This run uses the IHP SG13G2 PDK with a modified .lib file. The gates' delay, capacitance and power values were changed, so the results differ from those of the original IHP SG13G2. The other PDK files (.lef, .gds, wire RC) are unchanged.

File: src/rtl/load_unit.sv
// load_unit: multi-cycle RISC-V load unit with word-aligned bus reads,
// optional split of boundary-crossing loads, and sign/zero extension.
`default_nettype none
`timescale 1ns/1ps

module load_unit #(
  parameter int XLEN             = 32,
  parameter int ADDR_W           = 32,
  parameter int SPLIT_MISALIGNED = 1
) (
  input  logic              clk_i,
  input  logic              rst_i,
  input  logic              mem_read_i,
  input  logic [2:0]        funct3_i,
  input  logic [ADDR_W-1:0] addr_i,
  output logic              busy_o,
  output logic [1:0]        read_en_o,
  output logic              bus_req_o,
  output logic [ADDR_W-1:0] bus_addr_o,
  input  logic              bus_ack_i,
  input  logic [XLEN-1:0]   bus_rdata_i,
  output logic              valid_o,
  output logic [XLEN-1:0]   data_o,
  output logic              misaligned_o,
  output logic              illegal_o
);

  localparam int BYTES = XLEN / 8;
  localparam int OFF_W = $clog2(BYTES);

  typedef enum logic [2:0] {IDLE, REQ1, REQ2, DONE, FAULT} state_t;

  state_t            state, state_nxt;
  logic [2:0]        f3_q;
  logic [ADDR_W-1:0] base_q;
  logic [OFF_W-1:0]  off_q;
  logic [1:0]        size_q;
  logic              cross_q;
  logic              illegal_q;
  logic [XLEN-1:0]   lo_q, hi_q, result_q;

  logic              accept;
  logic              legal_in;
  logic              cross_in;
  logic [OFF_W+3:0]  span;
  logic [XLEN-1:0]   window;
  logic [XLEN-1:0]   ext;

  assign accept = (state == IDLE) && mem_read_i;

  // Doubleword and LWU exist only on a 64-bit datapath.
  always_comb begin
    legal_in = 1'b0;
    case (funct3_i)
      3'b000, 3'b001, 3'b010, 3'b100, 3'b101: legal_in = 1'b1;
      3'b011, 3'b110:                         legal_in = (XLEN == 64);
      default:                                legal_in = 1'b0;
    endcase
  end

  always_comb begin
    span     = (OFF_W+4)'(addr_i[OFF_W-1:0]) + ((OFF_W+4)'(1) << funct3_i[1:0]);
    cross_in = span > (OFF_W+4)'(BYTES);
  end

  always_ff @(posedge clk_i) begin
    if (rst_i) state <= IDLE;
    else       state <= state_nxt;
  end

  always_comb begin
    state_nxt = state;
    case (state)
      IDLE: begin
        if (accept) begin
          if (!legal_in)                            state_nxt = FAULT;
          else if (cross_in && SPLIT_MISALIGNED == 0) state_nxt = FAULT;
          else                                      state_nxt = REQ1;
        end
      end
      REQ1:    if (bus_ack_i) state_nxt = cross_q ? REQ2 : DONE;
      REQ2:    if (bus_ack_i) state_nxt = DONE;
      DONE:    state_nxt = IDLE;
      FAULT:   state_nxt = IDLE;
      default: state_nxt = IDLE;
    endcase
  end

  always_ff @(posedge clk_i) begin
    if (rst_i) begin
      f3_q      <= '0;
      base_q    <= '0;
      off_q     <= '0;
      size_q    <= '0;
      cross_q   <= 1'b0;
      illegal_q <= 1'b0;
      lo_q      <= '0;
      hi_q      <= '0;
      result_q  <= '0;
    end else begin
      if (accept) begin
        f3_q      <= funct3_i;
        base_q    <= {addr_i[ADDR_W-1:OFF_W], {OFF_W{1'b0}}};
        off_q     <= addr_i[OFF_W-1:0];
        size_q    <= funct3_i[1:0];
        cross_q   <= cross_in;
        illegal_q <= !legal_in;
        hi_q      <= '0;
      end
      if (state == REQ1 && bus_ack_i) lo_q <= bus_rdata_i;
      if (state == REQ2 && bus_ack_i) hi_q <= bus_rdata_i;
      if (valid_o) result_q <= data_o;
    end
  end

  // Bring the addressed bytes down to bit 0 before extending.
  assign window = XLEN'({hi_q, lo_q} >> {off_q, 3'b000});

  always_comb begin
    ext = '0;
    case (f3_q)
      3'b000:  ext = XLEN'($signed(window[7:0]));
      3'b001:  ext = XLEN'($signed(window[15:0]));
      3'b010:  ext = XLEN'($signed(window[31:0]));
      3'b100:  ext = XLEN'(window[7:0]);
      3'b101:  ext = XLEN'(window[15:0]);
      3'b110:  ext = XLEN'(window[31:0]);
      3'b011:  ext = window;
      default: ext = '0;
    endcase
  end

  always_comb begin
    busy_o       = (state != IDLE);
    read_en_o    = (state == IDLE) ? 2'b00 : size_q;
    bus_req_o    = (state == REQ1) || (state == REQ2);
    bus_addr_o   = '0;
    if (state == REQ1) bus_addr_o = base_q;
    if (state == REQ2) bus_addr_o = base_q + ADDR_W'(BYTES);
    valid_o      = (state == DONE) || (state == FAULT);
    illegal_o    = (state == FAULT) && illegal_q;
    misaligned_o = (state == FAULT) && !illegal_q;
    data_o       = result_q;
    if (state == DONE)  data_o = ext;
    if (state == FAULT) data_o = '0;
  end

endmodule

`default_nettype wire

File: config.mk
export PLATFORM = ihp-sg13g2
export DESIGN_NAME = load_unit
export DESIGN_NICKNAME = d
export VERILOG_FILES = /design/src/rtl/load_unit.sv
export SDC_FILE = /design/constraint.sdc
export NUM_CORES = 1
export LEC_CHECK = 0
export BUFFER_PORTS_ARGS = -buffer_cell sg13g2_buf_2
export CORE_MARGIN = 22
export CORE_UTILIZATION = 40
export DETAILED_ROUTE_END_ITERATION = 6
export LIB_FILES = /design/modified/sg13g2_stdcell_typ_1p20V_25C.lib
export PLACE_DENSITY = 0.7
export SLEW_MARGIN = 20
export SYNTH_ARGS = -nofsm -noshare
export SYNTH_HDL_FRONTEND = slang
export SYNTH_SLANG_ARGS = --single-unit
File: constraint.sdc
create_clock -name clk_i -period 2.5 [get_ports clk_i]
set_input_delay 0.5 -clock clk_i [delete_from_list [all_inputs] [get_ports clk_i]]
set_output_delay 0.5 -clock clk_i [all_outputs]
set_load 0.005 [all_outputs]
File: ihp-sg13g2_excerpts/config.mk
# Excerpt of ihp-sg13g2/config.mk
# A value set with ?= is a default, which the design's own settings replace.
export DONT_USE_CELLS += \
sg13g2_lgcp_1 \
sg13g2_sighold \
sg13g2_slgcp_1 \
sg13g2_dfrbp_2
export MIN_ROUTING_LAYER    ?= Metal2
export MAX_ROUTING_LAYER    ?= Metal5
File: ihp-sg13g2_excerpts/tech.lef
# Excerpt of ihp-sg13g2/lef/sg13g2_tech.lef
LAYER Metal1
  TYPE ROUTING ;
  DIRECTION HORIZONTAL ;
  PITCH 0.42 ;
  WIDTH 0.16 ;
END Metal1
LAYER Metal2
  TYPE ROUTING ;
  DIRECTION VERTICAL ;
  PITCH 0.48 ;
  WIDTH 0.20 ;
END Metal2
LAYER Metal3
  TYPE ROUTING ;
  DIRECTION HORIZONTAL ;
  PITCH 0.42 ;
  WIDTH 0.20 ;
END Metal3
LAYER Metal4
  TYPE ROUTING ;
  DIRECTION VERTICAL ;
  PITCH 0.48 ;
  WIDTH 0.20 ;
END Metal4
LAYER Metal5
  TYPE ROUTING ;
  DIRECTION HORIZONTAL ;
  PITCH 0.42 ;
  WIDTH 0.20 ;
END Metal5
# Excerpt of ihp-sg13g2/lef/sg13g2_stdcell.lef
SITE CoreSite
  CLASS CORE ;
  SIZE 0.48 BY 3.78 ;
END CoreSite
File: ihp-sg13g2_excerpts/setRC.tcl
# Excerpt of ihp-sg13g2/setRC.tcl
# kohm/um and pF/um, for estimates until the routed wires are extracted.
set_layer_rc -layer Metal2 -resistance 2.53519E-03 -capacitance 1.69121E-04
set_layer_rc -layer Metal3 -resistance 1.54329E-03 -capacitance 1.82832E-04
set_layer_rc -layer Metal4 -resistance 6.31424E-04 -capacitance 1.66454E-04
set_layer_rc -layer Metal5 -resistance 6.84051E-04 -capacitance 8.57431E-05
set_wire_rc -signal -resistance 2.07259E-03 -capacitance 1.73072E-04
set_wire_rc -clock -resistance 2.48603E-03 -capacitance 1.44812E-04
File: ihp-sg13g2_excerpts/modified/cells.lib
/* modified .lib (not the original values) */
/* Excerpt of the modified library that the flow read. Cells: for some kinds of gate, the type with
   the most total area after synthesis of run 1. Some cells of the worst setup path after layout of
   run 1 are included. Some of that path's arcs have their delay table, with only the index points
   near the path's slews and loads. Where several tables fit an arc's edges, the slowest sets its
   delay; tables that set no delay on this path are left out. The other tables are samples, cut to
   their first index points. Everything else is left out. */
/* /design/modified/sg13g2_stdcell_typ_1p20V_25C.lib (modified) */
library (sg13g2_stdcell_typ_1p20V_25C) {
  delay_model : table_lookup;
  capacitive_load_unit (1,pf);
  leakage_power_unit : "1pW";
  time_unit : "1ns";
  voltage_unit : "1V";
  nom_voltage : 1.2;
  power_lut_template (POWER_7x7ds1) {
    variable_1 : input_transition_time;
    variable_2 : total_output_net_capacitance;
  }
  lu_table_template (TIMING_DELAY_7x7ds1) {
    variable_1 : input_net_transition;
    variable_2 : total_output_net_capacitance;
  }
  power_lut_template (passive_POWER_7x1ds1) {
    variable_1 : input_transition_time;
  }
  cell (sg13g2_a21o_1) {
    area : 12.7008;
    pin (X) {
      direction : "output";
      function : "((A1*A2)+B1)";
      timing () {
        related_pin : "A2";
        timing_sense : positive_unate;
        timing_type : combinational;
        when : "!B1";
        cell_rise (TIMING_DELAY_7x7ds1) {
          index_1 ("0.0186, 0.0966");
          index_2 ("0.001, 0.0234, 0.039");
          values ( \
            "0.0779156, 0.142856, 0.183248", \
            "0.108478, 0.173808, 0.214198" \
          );
        }
      }
    }
    pin (A1) {
      direction : "input";
      capacitance : 0.00217406;
    }
    pin (A2) {
      direction : "input";
      capacitance : 0.00224587;
    }
    pin (B1) {
      direction : "input";
      capacitance : 0.0021053;
    }
  }
  cell (sg13g2_a21oi_1) {
    area : 9.072;
    cell_leakage_power : 67.5414;
    pin (Y) {
      direction : "output";
      function : "!((A1*A2)+B1)";
    }
    pin (A1) {
      direction : "input";
      capacitance : 0.00241114;
    }
    pin (A2) {
      direction : "input";
      capacitance : 0.00243959;
    }
    pin (B1) {
      direction : "input";
      capacitance : 0.00230263;
    }
  }
  cell (sg13g2_and2_1) {
    area : 9.072;
    cell_leakage_power : 77.0616;
    pin (X) {
      direction : "output";
      function : "(A*B)";
      timing () {
        related_pin : "A";
        timing_sense : positive_unate;
        timing_type : combinational;
        cell_rise (TIMING_DELAY_7x7ds1) {
          index_1 ("0.0186, 0.0966");
          index_2 ("0.001, 0.0234, 0.039");
          values ( \
            "0.0908276, 0.185062, 0.244935", \
            "0.134927, 0.230496, 0.290265" \
          );
        }
      }
    }
    pin (A) {
      direction : "input";
      capacitance : 0.00241543;
    }
    pin (B) {
      direction : "input";
      capacitance : 0.00240931;
    }
  }
  cell (sg13g2_buf_1) {
    area : 7.2576;
    cell_leakage_power : 71.7061;
    pin (X) {
      direction : "output";
      function : "A";
      timing () {
        related_pin : "A";
        timing_sense : positive_unate;
        timing_type : combinational;
        cell_rise (TIMING_DELAY_7x7ds1) {
          index_1 ("0.174, 0.3294, 0.6408");
          index_2 ("0.001, 0.0234, 0.039, 0.0648");
          values ( \
            "0.12247, 0.201519, 0.252925, 0.337809", \
            "0.156831, 0.239191, 0.290499, 0.375", \
            "0.203026, 0.293829, 0.344698, 0.429092" \
          );
        }
      }
    }
    pin (A) {
      direction : "input";
      capacitance : 0.00199178;
    }
  }
  cell (sg13g2_dfrbpq_1) {
    area : 48.9888;
    cell_leakage_power : 239.943;
    pin (Q) {
      direction : "output";
      function : "IQ";
      timing () {
        related_pin : "CLK";
        timing_sense : non_unate;
        timing_type : rising_edge;
        cell_rise (TIMING_DELAY_7x7ds1) {
          index_1 ("0.0186, 0.0966");
          index_2 ("0.0234, 0.039");
          values ( \
            "0.170598, 0.203951", \
            "0.199971, 0.233413" \
          );
        }
      }
    }
    pin (CLK) {
      direction : "input";
      capacitance : 0.0025758;
      internal_power () {
        rise_power (passive_POWER_7x1ds1) {
          index_1 ("0.0186, 0.0966, 0.174");
          values ( \
            "0.0157969, 0.0152445, 0.0152823" \
          );
        }
      }
    }
    pin (D) {
      direction : "input";
      capacitance : 0.00132025;
    }
    pin (RESET_B) {
      direction : "input";
      capacitance : 0.00473059;
    }
    ff (IQ,IQN) {
      clear : "RESET_B'";
      clocked_on : "CLK";
      next_state : "D";
    }
  }
  cell (sg13g2_inv_1) {
    area : 5.4432;
    cell_leakage_power : 30.8716;
    pin (Y) {
      direction : "output";
      function : "!(A)";
      timing () {
        related_pin : "A";
        timing_sense : negative_unate;
        timing_type : combinational;
        cell_rise (TIMING_DELAY_7x7ds1) {
          index_1 ("0.0186, 0.0966");
          index_2 ("0.001, 0.0234, 0.039");
          values ( \
            "0.0195365, 0.0806521, 0.12173", \
            "0.0378417, 0.12101, 0.163725" \
          );
        }
      }
    }
    pin (A) {
      direction : "input";
      capacitance : 0.00275275;
    }
  }
  cell (sg13g2_mux4_1) {
    area : 38.1024;
    cell_leakage_power : 237.137;
    pin (X) {
      direction : "output";
      function : "(A0*(!S0*!S1))+(A1*(S0*!S1))+(A2*(!S0*S1))+(A3*(S0*S1))";
      timing () {
        related_pin : "A0";
        timing_sense : positive_unate;
        timing_type : combinational;
        cell_rise (TIMING_DELAY_7x7ds1) {
          index_1 ("0.0186, 0.0966");
          index_2 ("0.001, 0.0234, 0.039");
          values ( \
            "0.155367, 0.245408, 0.29622", \
            "0.192604, 0.282797, 0.333629" \
          );
        }
      }
      internal_power () {
        related_pin : "S1";
        rise_power (POWER_7x7ds1) {
          index_1 ("0.0186, 0.0966");
          index_2 ("0.001, 0.0234");
          values ( \
            "0.00907249, 0.00943752", \
            "0.00943044, 0.00987257" \
          );
        }
      }
    }
    pin (A0) {
      direction : "input";
      capacitance : 0.00194768;
    }
    pin (A1) {
      direction : "input";
      capacitance : 0.00193182;
    }
    pin (A2) {
      direction : "input";
      capacitance : 0.00194674;
    }
    pin (A3) {
      direction : "input";
      capacitance : 0.00198997;
    }
    pin (S0) {
      direction : "input";
      capacitance : 0.00577415;
    }
    pin (S1) {
      direction : "input";
      capacitance : 0.00351263;
    }
  }
  cell (sg13g2_nand2_1) {
    area : 7.2576;
    cell_leakage_power : 47.9349;
    pin (Y) {
      direction : "output";
      function : "!(A*B)";
      timing () {
        related_pin : "A";
        timing_sense : negative_unate;
        timing_type : combinational;
        cell_rise (TIMING_DELAY_7x7ds1) {
          index_1 ("0.0186, 0.0966, 0.174");
          index_2 ("0.001, 0.0234, 0.039");
          values ( \
            "0.0249898, 0.0955463, 0.143106", \
            "0.0480762, 0.142464, 0.19172", \
            "0.0595972, 0.179639, 0.234777" \
          );
        }
      }
      internal_power () {
        related_pin : "B";
        rise_power (POWER_7x7ds1) {
          index_1 ("0.0186, 0.0966, 0.174");
          index_2 ("0.001, 0.0234, 0.039");
          values ( \
            "0.00341431, 0.00367255, 0.00362935", \
            "0.00314729, 0.00343428, 0.00344337", \
            "0.00335092, 0.00332634, 0.00339129" \
          );
        }
      }
    }
    pin (A) {
      direction : "input";
      capacitance : 0.00253962;
    }
    pin (B) {
      direction : "input";
      capacitance : 0.00262075;
    }
  }
  cell (sg13g2_nor2_1) {
    area : 7.2576;
    cell_leakage_power : 58.8757;
    pin (Y) {
      direction : "output";
      function : "!(A+B)";
    }
    pin (A) {
      direction : "input";
      capacitance : 0.00276702;
    }
    pin (B) {
      direction : "input";
      capacitance : 0.00265634;
    }
  }
  cell (sg13g2_nor2b_1) {
    area : 9.072;
    pin (Y) {
      direction : "output";
      function : "!(A+!B_N)";
      timing () {
        related_pin : "B_N";
        timing_sense : positive_unate;
        timing_type : combinational;
        cell_rise (TIMING_DELAY_7x7ds1) {
          index_1 ("0.0186, 0.0966");
          index_2 ("0.001, 0.0234, 0.039, 0.0648");
          values ( \
            "0.0754851, 0.213359, 0.307644, 0.46343", \
            "0.1107, 0.248834, 0.343409, 0.499353" \
          );
        }
      }
    }
    pin (A) {
      direction : "input";
      capacitance : 0.00266037;
    }
    pin (B_N) {
      direction : "input";
      capacitance : 0.002062;
    }
  }
  cell (sg13g2_o21ai_1) {
    area : 9.072;
    cell_leakage_power : 44.324;
    pin (Y) {
      direction : "output";
      function : "!((A1+A2)*B1)";
      timing () {
        related_pin : "A1";
        timing_sense : negative_unate;
        timing_type : combinational;
        cell_rise (TIMING_DELAY_7x7ds1) {
          index_1 ("0.0186, 0.0966, 0.174");
          index_2 ("0.001, 0.0234, 0.039");
          values ( \
            "0.0715204, 0.239281, 0.354153", \
            "0.102023, 0.273954, 0.389129", \
            "0.121856, 0.303629, 0.419225" \
          );
        }
      }
    }
    pin (A1) {
      direction : "input";
      capacitance : 0.00316926;
    }
    pin (A2) {
      direction : "input";
      capacitance : 0.00314016;
    }
    pin (B1) {
      direction : "input";
      capacitance : 0.00301705;
    }
  }
  cell (sg13g2_or4_1) {
    area : 14.5152;
    cell_leakage_power : 70.7421;
    pin (X) {
      direction : "output";
      function : "(A+B+C+D)";
      timing () {
        related_pin : "A";
        timing_sense : positive_unate;
        timing_type : combinational;
        cell_rise (TIMING_DELAY_7x7ds1) {
          index_1 ("0.0186, 0.0966, 0.174");
          index_2 ("0.001, 0.0234");
          values ( \
            "0.063497, 0.12896", \
            "0.103992, 0.169311", \
            "0.131975, 0.198455" \
          );
        }
      }
    }
    pin (A) {
      direction : "input";
      capacitance : 0.00235494;
    }
    pin (B) {
      direction : "input";
      capacitance : 0.00227241;
    }
    pin (C) {
      direction : "input";
      capacitance : 0.00224259;
    }
    pin (D) {
      direction : "input";
      capacitance : 0.00216788;
    }
  }
  cell (sg13g2_tiehi) {
    area : 7.2576;
    cell_leakage_power : 34.8397;
    pin (L_HI) {
      direction : "output";
      function : "1";
    }
  }
  cell (sg13g2_xor2_1) {
    area : 14.5152;
    cell_leakage_power : 142.309;
    pin (X) {
      direction : "output";
      function : "(A^B)";
      timing () {
        related_pin : "A";
        timing_sense : non_unate;
        timing_type : combinational;
        cell_rise (TIMING_DELAY_7x7ds1) {
          index_1 ("0.0186, 0.0966, 0.174");
          index_2 ("0.001, 0.0234, 0.039");
          values ( \
            "0.0786931, 0.255494, 0.376584", \
            "0.117035, 0.299848, 0.421332", \
            "0.140499, 0.337184, 0.459686" \
          );
        }
      }
    }
    pin (A) {
      direction : "input";
      capacitance : 0.0042515;
    }
    pin (B) {
      direction : "input";
      capacitance : 0.00380035;
    }
  }
}
# results with the modified .lib
# --- After elaboration in Yosys (flattened, before gate mapping) ---
# Cells that the tools add are included.
classes:
  add_sub_neg: 2
  n_lt_le_gt_ge: 1
  eq_ne: 17
  shift: 2
  n_mux: 15
  reduce_logical: 17
ops:
  columns: ["cell", "count"]
  rows:
  - ["two-way mux 32 bit", 6]
  - ["one-hot mux 32 bit (5 select lines)", 1]
  - ["right shift 64 x 5 -> 32 bit", 1]
  - ["adder 32 x 3 -> 32 bit, second input constant", 1]
  - ["equality test 3 bit, second input constant", 6]
  - ["equality test 3 x 2 -> 1 bit, second input constant", 5]
  - ["two-way mux 3 bit", 4]
  - ["equality test 3 x 1 -> 1 bit, second input constant", 3]
  - ["zero test 3 bit", 3]
  - ["one-hot mux 3 bit (3 select lines)", 1]
  - ["adder 2 x 6 -> 6 bit", 1]
  - ["> comparator 6 x 3 -> 1 bit, second input constant", 1]
  - ["!= test 2 bit, second input constant", 3]
  - ["<< shifter 1 x 2 -> 6 bit, first input constant", 1]
  - ["logical AND 1 bit", 5]
  - ["OR reduction 5 bit", 1]
  - ["AND reduction 3 bit", 1]
  - ["nonzero test 3 bit", 1]
  - ["OR reduction 3 bit", 1]
  - ["zero test 1 bit", 2]
  - ["logical OR 1 bit", 2]
  - ["two-way mux 1 bit", 2]
  - ["two-way mux 2 bit", 1]
  - ["nonzero test 2 bit", 1]
word_totals:
  ff_bits: 138
  in_bits: 71

# --- Longest topological paths before layout ---
# Gate-level depths: netlist of run 1.
logic_depth:
  depth_word: 6
  depth_mapped: 9
  mapped_depth_nobuf: 6

# --- Worst setup path after synthesis of run 1 ---
# No wires, ideal clock.
synth_path:
  path_type: "register to output"
  start: "register base_q[11]"
  end: "output port bus_addr_o[30]"
  arrival_ns: 1.127
  path_slack_ns: 0.873
  stages_incl_launch_ff: 9
  path_cell_list: "dfrbpq_1 > buf_8 > nand4_1 > buf_4 > nor4_2 > and3_1 > buf_8 > nand4_1 > nand3_1"
synth_between:
  elab_chain_cells: 2
synth_lines:
  columns: ["item", "line", "source"]
  rows:
  - ["from (decl)", "35", "logic [ADDR_W-1:0] base_q;"]
  - ["from (signal assigned)", "103", "base_q <= {addr_i[ADDR_W-1:OFF_W], {OFF_W{1'b0}}};"]
  - ["adder 32 x 3 -> 32 bit", "139", "if (state == REQ2) bus_addr_o = base_q + ADDR_W'(BYTES);"]
  - ["two-way mux 32 bit", "139", null]
  - ["to (decl)", "19", "output logic [ADDR_W-1:0] bus_addr_o,"]
# No other way between the ends.

# --- Worst setup path after layout of run 1 ---
layout_path:
  start: "register state[0]"
  end: "output port bus_addr_o[25]"
layout_between:
  elab_chain_cells: 3
  word_cells_on_any_way: 4
layout_lines:
  columns: ["item", "line", "source"]
  rows:
  - ["from (decl)", "33", "state_t state, state_nxt;"]
  - ["from (signal assigned)", "68", "else state <= state_nxt;"]
  - ["equality test 3 x 1 -> 1 bit", "138", "if (state == REQ1) bus_addr_o = base_q;"]
  - ["two-way mux 32 bit", "138", null]
  - ["two-way mux 32 bit *", "139", null]
# Mark *: on every way between the ends. The rest lies on a longest branch, timed or not.

# --- The excerpt's cells in the synthesized netlist of run 1 ---
synth_cells_by_type:
  columns: ["cell", "count", "total_area_um2"]
  rows:
  - ["dfrbpq_1", 128, 6270.6]
  - ["mux4_1", 32, 1219.3]
  - ["nand2_1", 159, 1154.0]
  - ["a21oi_1", 114, 1034.2]
  - ["nor2_1", 80, 580.6]
  - ["o21ai_1", 36, 326.6]
  - ["buf_1", 43, 312.1]
  - ["nor2b_1", 13, 117.9]
  - ["a21o_1", 9, 114.3]
  - ["inv_1", 20, 108.9]
  - ["and2_1", 11, 99.8]
  - ["xor2_1", 3, 43.5]
  - ["or4_1", 2, 29.0]
  - ["tiehi", 1, 7.3]
  - ["other types (21)", 187, 2119.7]
  - ["all cells", 838, 13537.7]

# --- Cell delays on the worst setup path of the routed design of run 1 ---
# With extracted wires. A load is pins plus wire; the timer also models wire resistance, so a delay can differ from the table's value at that load.
layout_path_start:
  path_type: "register to output"
  launch_clock_arrival_ns: 0.4265
layout_path_arcs:
  columns: ["cell", "pins", "edge_in_out", "input_wire_delay_ns", "input_slew_ns", "fanout", "load_pF", "arc_delay_ns"]
  rows:
  - ["dfrbpq_1", "CLK -> Q", "rise -> rise", 0.0000, 0.0276, 6, 0.0238, 0.1748]
  - ["nor2b_1", "B_N -> Y", "rise -> rise", 0.0002, 0.0791, 2, 0.0062, 0.1348]
  - ["nor2b_1", "B_N -> Y", "rise -> rise", 0.0000, 0.0832, 6, 0.0400, 0.3426]
  - ["buf_1", "A -> X", "rise -> rise", 0.0008, 0.3545, 8, 0.0355, 0.2830]
  - ["buf_1", "A -> X", "rise -> rise", 0.0005, 0.1786, 5, 0.0199, 0.1902]
  - ["a21o_1", "B1 -> X", "rise -> rise", 0.0001, 0.1066, 1, 0.0029, 0.0878]
  - ["a21o_1", "A2 -> X", "rise -> rise", 0.0000, 0.0283, 1, 0.0042, 0.0911]
  - ["buf_2", "A -> X", "rise -> rise", 0.0000, 0.0307, 1, 0.0089, 0.0873]
layout_path_end:
  arrival_ns: 1.8199
  required_time_ns: 2.0000
  path_slack_ns: 0.1801

# results with the modified .lib
==> flow_summary.json, run 1 <==
{
  "fin_util": 0.509,
  "placed_area_sq_um": 15400,
  "vias": 6869,
  "die_height_um": 228,
  "hold_viol": 0,
  "num_io_pins": 142,
  "cp_slowest_stage_delay_ns": 0.34,
  "slowest_stage": "nor2b_1",
  "power_mw": 7.37,
  "worst-setup-path-type": "flip-flop to output pin",
  "wirelength_metal2_um": 17300,
  "slew_violations": 0,
  "max-slew-margin-rel": 0.814,
  "startpoint": "state[0]",
  "layout_commonest_cell": "nand2_1",
  "die_x_um": 228,
  "gp_congestion": 0.514,
  "start_util": 0.406,
  "num_rows": 48,
  "drv_fanout": 1,
  "max_freq_mhz": 431,
  "grt_pass1_vias": 7012,
  "rsz0062_at_grt": "no",
  "coreArea_sq_um": 33400,
  "cts_htree_levels": 5,
  "status": "finished, violations left",
  "startpoint_type": "flip-flop",
  "cts_num_sinks": 128,
  "drtIter0Drc": 436,
  "cts_tree": "built",
  "grt_antenna_before_repair": 0,
  "ys_seq_area_frac": 0.463,
  "final_cell_mix": "nand2_1, buf_2, dfrbpq_1, tiehi, a21oi_1",
  "seqPwrFrac": 0.568,
  "netlist_instances": 838,
  "ir_drop_mv": 5.41,
  "post-place-ws_ns": 0.348,
  "dp_hpwl_um": 25500,
  "grt_usage": 0.0831,
  "violations": "fanout limit",
  "fin_nets": 1228,
  "place_inst": 1100,
  "path_max_fanout": 8,
  "tightest_slew_ns": 0.466,
  "io_buffers": 139,
  "grt_pass1_wl_um": 48800,
  "min-delay-start": "addr_i[18]",
  "postCtsHoldBufs": 0,
  "syn_avg_cell_area_sq_um": 16.2,
  "taps": 0,
  "syn_area_sq_um": 13500,
  "worstReg2RegStart": "state[0]",
  "drt_first_pass_iters": 5,
  "p_comb_frac": 0.073,
  "yosysUniqueCellTypes": 35,
  "drive_above_1_share": 0.181,
  "metal3_length_um": 14000,
  "ant_nets": 0,
  "timing.final.crit_share": 0.928,
  "routed_wl_um": 32100,
  "end_kind": "output pin",
  "syn2layout_area_growth_pct": 25.3,
  "ctsRootBufferMaster": "buf_8",
  "p_sw_frac": 0.141,
  "wl_metal4_um": 794,
  "grt-ovfl-total": 0,
  "period_needed_ns": 2.32,
  "hp-class": "input port to flip-flop",
  "critPathRequiredTime_ns": 2.00,
  "wl_per_cell_um": 27.8,
  "synth-seq-cells": 128,
  "path_cells": "nor2b_1 > nor2b_1 > buf_1 > buf_1 > a21o_1 > a21o_1 > buf_2",
  "synth_ff_type": "dfrbpq_1",
  "fin_ws_ns": 0.180,
  "tns_ns": 0,
  "p_leak_nw": 666,
  "whs_ns": 0.235,
  "finalClockSkew_ns": 0.0149,
  "grt_max_degree": 17,
  "final_cells": 1155,
  "p_clk_frac": 0.359,
  "crit_arrival_ns": 1.82,
  "setup_viol": 0,
  "cts.path.max_buffers": 3,
  "cts_buffers": 49,
  "p_int_mw": 6.33,
  "ys_warn_count": 1,
  "antenna_cells": 0,
  "design.die.area_sq_um": 52000,
  "cap_violations": 0,
  "vias_per_cell": 5.95,
  "p_switching_mw": 1.04,
  "route.detailed.drc": 0,
  "power.density_nw_per_um2": 434,
  "clkTransAtPathRegs_ns": 0.03,
  "insertion_delay_ns": 0.44,
  "fin_area_sq_um": 17000
}
==> power by group through the flow <==
stage          sequential (mW)  clock (mW)  combinational [mW]
6_report                  4.18        2.64               0.540
5_1_grt                   4.19        2.77               0.592
4_1_cts                   4.18        2.67               0.535
3_5_place_dp              4.22           0               0.532
3_3_place_gp              4.22           0               0.527
2_1_floorplan             4.18           0               0.417
==> critical path, delay by kind of cell, from the launching register on <==
family                 cells  cell delay (ns)
buffers and inverters      3             0.56
and+or+nand+nor            2             0.47
AOI/OAI and AO/OA          2             0.18
DFF                        1             0.17
==> synth_stat cells, types with 11 or more instances <==
cell type	instances	area (sq um)
nand3_1	24	218
and2_1	11	99.8
mux4_1	32	1220
inv_1	20	109
nor2_1	80	581
a21oi_1	114	1030
nor3_1	38	345
buf_4	12	174
buf_1	43	312
dfrbpq_1	128	6270
o21ai_1	36	327
buf_2	21	191
buf_8	11	259
nand2_1	159	1150
nor2b_1	13	118
a22oi_1	36	391
==> kinds of logic (layout without fill, tap and decap cells) <==
group                  count (synthesis)  in the layout  share of synthesized area
AND/OR/NAND/NOR                      366            366                      0.222
XOR/XNOR                               5              5                    0.00536
AO/OA/AOI/OAI                        197            197                      0.140
other                                  2            130                    0.00107
flip-flops                           128            128                      0.463
buffers and inverters                107            296                     0.0772
multiplexers                          33             33                     0.0914
==> metal layers <==
layer	global-route usage	vias to the layer above	share of wire
Metal1	-	3539	-
Metal2	0.210	3173	0.54
Metal3	0.130	157	0.44
Metal4	0.00128	0	0.025
Metal5	0	-	0
==> area by class of cell <==
type	count	area [sq um]
clock buffers	49	1500
inverters	20	109
fillers	1922	16400
multi-input cells	601	6210
tie cells	130	943
repair buffers	227	1920
flip-flops and latches	128	6270
==> worst paths after layout <==
check             slack [ns]  depth (start not counted)             end
setup / recovery        0.18                          7  bus_addr_o[25]
hold / removal          0.24                          3      base_q[18]
hold reg to reg         0.25                          2         cross_q
setup reg to reg        0.82                          6        lo_q[27]
==> flip-flops by register name, summed over array words and instances (netlist names) <==
register / cells
base_q: 30
cross_q: 1
f3_q: 3
hi_q: 24
illegal_q: 1
lo_q: 32
off_q: 2
result_q: 32
state: 3
==> what timing repair did <==
action / in CTS / in global routing
endpoints found under the hold margin: 0 / 0
pin swaps: 0 / 4
gates resized for setup: 2 / 5
setup endpoints to repair: 6 / 23
setup buffers: 0 / 6
No activity file was read; power rests on OpenSTA's default activity.
==> inputs of run 2 (changes only) <==
--- a/config.mk
+++ b/config.mk
@@ -5,7 +5,7 @@
 export SDC_FILE = /design/constraint.sdc
 export NUM_CORES = 1
 export LEC_CHECK = 0
-export BUFFER_PORTS_ARGS = -buffer_cell sg13g2_buf_2
+export BUFFER_PORTS_ARGS = -buffer_cell sg13g2_buf_4
 export CORE_MARGIN = 22
 export CORE_UTILIZATION = 40
 export DETAILED_ROUTE_END_ITERATION = 6
# results with the modified .lib
==> run 2 against run 1 <==
Net effect: the flow still finishes with violations (fanout limit); first-iteration DRC count shrank 22%; global-route usage shrank 0.094 points; register-to-register slack gained 0.11 ns; flip-flop and latch count is the same; routed wire length shrank 0.97%; critical path depth is the same; sequential share of layout area shrank 1.6 points; cell count grew 0.17%; die area is the same; clock power is essentially flat.
==> flow_summary.json, run 2 (same netlist as run 1, synthesis figures left out) <==
{
  "critPathRequiredTime_ns": 2.00,
  "slew_violations": 0,
  "die_x_um": 228,
  "startpoint": "off_q[0]",
  "start_util": 0.406,
  "fin_nets": 1230,
  "grt_antenna_before_repair": 0,
  "crit_end": "data_o[14]",
  "max_freq_mhz": 428,
  "design.die.area_sq_um": 52000,
  "tns_ns": 0,
  "syn2layout_area_growth_pct": 30.9,
  "final_cell_mix": "nand2_1, buf_4, dfrbpq_1, tiehi, a21oi_1",
  "seqPwrFrac": 0.566,
  "cts.path.max_buffers": 3,
  "cts_htree_levels": 5,
  "grt-ovfl-total": 0,
  "cts_buffers": 49,
  "antenna_cells": 0,
  "drtIter0Drc": 339,
  "finalClockSkew_ns": 0.00849,
  "worst-setup-path-type": "flip-flop to output pin",
  "drive_above_1_share": 0.179,
  "ir_drop_mv": 8.33,
  "hold_depth": 2,
  "max-slew-margin-rel": 0.831,
  "hp-class": "flip-flop to flip-flop",
  "grt_usage": 0.0822,
  "vias_per_cell": 5.82,
  "end_kind": "output pin",
  "routed_wl_um": 31800,
  "hold_viol": 0,
  "cts_tree": "built",
  "cts_num_sinks": 128,
  "path_max_fanout": 8,
  "violations": "fanout limit",
  "power.density_nw_per_um2": 417,
  "num_io_pins": 142,
  "ctsRootBufferMaster": "buf_8",
  "cap_violations": 0,
  "p_leak_nw": 652,
  "taps": 0,
  "p_sw_frac": 0.139,
  "coreArea_sq_um": 33400,
  "wirelength_metal2_um": 17300,
  "layout_commonest_cell": "nand2_1",
  "wl_per_cell_um": 27.5,
  "status": "finished, violations left",
  "clkTransAtPathRegs_ns": 0.03,
  "p_switching_mw": 1.03,
  "drv_fanout": 1,
  "insertion_delay_ns": 0.42,
  "metal3_length_um": 13800,
  "timing.final.crit_share": 0.934,
  "num_rows": 48,
  "r2r_slack_ns": 0.93,
  "grt_pass1_vias": 6990,
  "p_int_mw": 6.37,
  "route.detailed.drc": 0,
  "setup_viol": 0,
  "reg_top3": "lo_q x32, result_q x32, base_q x30",
  "startpoint_type": "flip-flop",
  "worstReg2RegStart": "state[2]",
  "dp_hpwl_um": 25700,
  "power_mw": 7.40,
  "whs_ns": 0.244,
  "reg2reg_to": "base_q[9]",
  "crit_arrival_ns": 1.84,
  "tightest_slew_ns": 0.423,
  "postCtsHoldBufs": 0,
  "drt_first_pass_iters": 5,
  "grt_pass1_wl_um": 48700,
  "nFillCells": 1864,
  "reg2reg_depth": 6,
  "wl_metal4_um": 659,
  "p_comb_frac": 0.079,
  "period_needed_ns": 2.34,
  "gp_congestion": 0.512,
  "rsz0062_at_grt": "no",
  "io_buffers": 139,
  "p_clk_frac": 0.356,
  "grt_max_degree": 17,
  "ant_nets": 0,
  "die_height_um": 228,
  "vias": 6738
}
[run 2: layout make-up]
cell class / instances / area [sq um] / share of cell area
inverters: 20 / 109 / 0.00614
tie cells: 130 / 943 / 0.0532
multi-input cells: 601 / 6210 / 0.350
flip-flops and latches: 128 / 6270 / 0.354
clock buffers: 49 / 1500 / 0.0849
repair buffers: 229 / 2690 / 0.152
[run 2: power by group through the flow]
stage	combinational, mW	sequential (mW)	clock, mW
2_1_floorplan	0.417	4.18	0
3_3_place_gp	0.571	4.22	0
3_5_place_dp	0.576	4.22	0
4_1_cts	0.579	4.18	2.65
5_1_grt	0.635	4.19	2.76
6_report	0.582	4.18	2.63
[run 2: per-stage QoR]
step	utilization	instance area (sq um)	worst slack (ns)	instances
6_report	0.531	17700	0.165	1157
5_1_grt	0.531	17700	0.00901	1157
4_1_cts	0.529	17600	0.0248	1146
3_5_place_dp	0.484	16100	0.518	1097
3_3_place_gp	0.484	16100	0.554	1097
2_1_floorplan	-	14500	0.873	966
[run 2: timing repair]
item / in CTS / in global routing
endpoints found under the setup margin: 0 / 23
resized for setup: 0 / 3
setup buffers: 0 / 11
[run 2: worst min path at each step]
stage,startpoint,endpoint,slack [ns]
2_1_floorplan,cross_q,cross_q,0.22
3_3_place_gp,lo_q[5],lo_q[5],0.23
3_5_place_dp,hi_q[22],hi_q[22],0.24
4_1_cts,bus_rdata_i[26],lo_q[26],0.22
5_1_grt,bus_rdata_i[26],lo_q[26],0.21
6_report,lo_q[7],lo_q[7],0.24
[run 2: routing by layer]
| layer | part of all wire | track usage |
|---|---|---|
| Metal4 | 0.021 | 0 |
| Metal3 | 0.43 | 0.128 |
| Metal5 | 0.0010 | 0 |
| Metal2 | 0.54 | 0.210 |
[run 2: worst max-delay path, stage by stage (launching register included)]
cell and delay [ns]:
dfrbpq_1 0.21, buf_1 0.21, buf_1 0.28, mux4_1 0.25, nor2b_1 0.12, nor2_1 0.07
nor3_1 0.12, buf_4 0.15
==> inputs of run 3 (changes only) <==
--- a/config.mk
+++ b/config.mk
@@ -8,6 +8,7 @@
 export BUFFER_PORTS_ARGS = -buffer_cell sg13g2_buf_4
 export CORE_MARGIN = 22
 export CORE_UTILIZATION = 40
+export CTS_BUF_LIST = sg13g2_buf_16
 export DETAILED_ROUTE_END_ITERATION = 6
 export LIB_FILES = /design/modified/sg13g2_stdcell_typ_1p20V_25C.lib
 export PLACE_DENSITY = 0.7
# results with the modified .lib
==> run 3 against run 2 <==
Net effect: the flow still finishes with violations (fanout limit); setup slack improved by 0.021 ns; die area did not move; clock power rose by 41%; power rose by 15%; clock-buffer cell count did not move; cell count fell by 0.86%; hold slack improved by 0.0045 ns; flip-flop and latch count did not move; final area rose by 3.6%; fmax rose by 0.89%.
==> flow_summary.json, run 3 (same netlist as run 1, synthesis figures left out) <==
{
  "status": "finished, violations left",
  "violations": "fanout limit",
  "slowest_stage": "nand4_1",
  "cts_htree_levels": 5,
  "wirelength_metal2_um": 17600,
  "wl_per_cell_um": 28.1,
  "tightest_slew_ns": 0.416,
  "ctsRootBufferMaster": "buf_16",
  "grt_antenna_before_repair": 0,
  "reg2reg_depth": 7,
  "worst-setup-path-type": "flip-flop to output pin",
  "p_comb_frac": 0.068,
  "end_kind": "output pin",
  "max_freq_mhz": 432,
  "place_inst": 1097,
  "cts.path.max_buffers": 3,
  "drtIter0Drc": 373,
  "hp-class": "flip-flop to flip-flop",
  "tns_ns": 0,
  "nFillCells": 1808,
  "dp_hpwl_um": 25700,
  "syn2layout_area_growth_pct": 35.6,
  "power.density_nw_per_um2": 462,
  "crit_arrival_ns": 1.81,
  "final_cell_mix": "nand2_1, buf_4, dfrbpq_1, tiehi, a21oi_1",
  "design.die.area_sq_um": 52000,
  "ant_nets": 0,
  "die_height_um": 228,
  "period_needed_ns": 2.31,
  "layout_commonest_cell": "nand2_1",
  "slew_violations": 0,
  "insertion_delay_ns": 0.34,
  "reg_top3": "lo_q x32, result_q x32, base_q x30",
  "seqPwrFrac": 0.493,
  "num_io_pins": 142,
  "multi_input_area_sq_um": 6210,
  "fin_nets": 1220,
  "vias_per_cell": 5.87,
  "p_switching_mw": 1.17,
  "max-slew-margin-rel": 0.834,
  "drt_first_pass_iters": 4,
  "routed_wl_um": 32300,
  "timing.final.crit_share": 0.926,
  "cp_slowest_stage_delay_ns": 0.37,
  "final_cells": 1147,
  "p_int_mw": 7.32,
  "cts_num_sinks": 128,
  "cts_buffers": 49,
  "cts_tree": "built",
  "drv_fanout": 1,
  "grt_usage": 0.0834,
  "hold_viol": 0,
  "worstReg2RegStart": "state[0]",
  "p_sw_frac": 0.138,
  "grt-ovfl-total": 0,
  "route.detailed.drc": 0,
  "seq_area_sq_um": 6270,
  "grt_max_degree": 17,
  "grt_pass1_vias": 7007,
  "critPathRequiredTime_ns": 2.00,
  "path_max_fanout": 6,
  "min-delay-start": "lo_q[7]",
  "wl_metal4_um": 849,
  "rsz0062_at_grt": "no",
  "metal3_length_um": 13900,
  "cp_common_cell": "nand4_1",
  "die_x_um": 228,
  "p_clk_frac": 0.438,
  "startpoint": "base_q[11]",
  "r2r_slack_ns": 0.68,
  "cap_violations": 0,
  "start_util": 0.406,
  "setup_viol": 0,
  "taps": 0,
  "startpoint_type": "flip-flop",
  "num_rows": 48,
  "p_leak_nw": 642,
  "antenna_cells": 0,
  "drive_above_1_share": 0.176,
  "postCtsHoldBufs": 0,
  "fin_util": 0.550,
  "io_buffers": 139,
  "path_cells": "nand4_1 > nor4_2 > and3_1 > nand4_1 > nand3_1 > buf_4",
  "vias": 6733,
  "hold_depth": 2,
  "clkTransAtPathRegs_ns": 0.02,
  "ir_drop_mv": 10.9,
  "grt_pass1_wl_um": 49300,
  "coreArea_sq_um": 33400,
  "finalClockSkew_ns": 0.0104,
  "gp_congestion": 0.512
}
==> run 3: cell count changes in the layout (fill, tap and decap cells not counted) <==
cell,before,now
buf_16,16,49
buf_8,33,0
buf_1,81,75
buf_2,9,5
nor2b_1,12,13
nor2b_2,1,0
==> run 3: critical path, delay by kind of cell (launching register included) <==
kind,cells,cell delay [ns]
and+or+nand+nor,5,1.20
buffers and inverters,1,0.12
DFF,1,0.18
==> run 3: final cells by class <==
type / instances / share of cell area
clock buffers: 49 / 0.121
tie cells: 130 / 0.0514
inverters: 20 / 0.00593
multi-input cells: 601 / 0.338
repair buffers: 219 / 0.142
flip-flops and latches: 128 / 0.342
==> run 3: timing repair <==
action,4_1_cts,5_1_grt
setup buffers,0,1
setup endpoints to repair,0,4
resized for setup,0,1
==> run 3: per-stage QoR <==
stage	instance area, sq um	hold WS [ns]	total power, mW	setup WS, ns
final	18400	0.249	8.49	0.185
after global routing	18400	0.267	8.67	0.0501
after CTS	18400	0.247	8.50	0.144
after detailed placement	16100	0.242	4.79	0.518
after global placement	16100	0.233	4.79	0.554
after floorplan	14500	0.222	4.60	0.873
==> run 3: path summary, 6_finish.rpt <==
check	to
worst max-delay path	bus_addr_o[30]
worst min-delay path	lo_q[7]
worst max register to register	lo_q[18]
worst min register to register	lo_q[7]
==> run 3: power groups by stage <==
| stage | combinational, mW | sequential [mW] | clock (mW) |
|---|---|---|---|
| after detailed placement | 0.576 | 4.22 | 0 |
| after CTS | 0.580 | 4.19 | 3.73 |
| after global placement | 0.571 | 4.22 | 0 |
| after global routing | 0.635 | 4.20 | 3.84 |
| final | 0.581 | 4.19 | 3.72 |
| after floorplan | 0.417 | 4.18 | 0 |
==> run 3: per-layer routing <==
layer / vias up / global-route usage / share of wire
Metal3: 141 / 0.129 / 0.43
Metal5: - / 0 / 0.000093
Metal1: 3521 / - / -
Metal2: 3069 / 0.214 / 0.54
Metal4: 2 / 0.000598 / 0.026
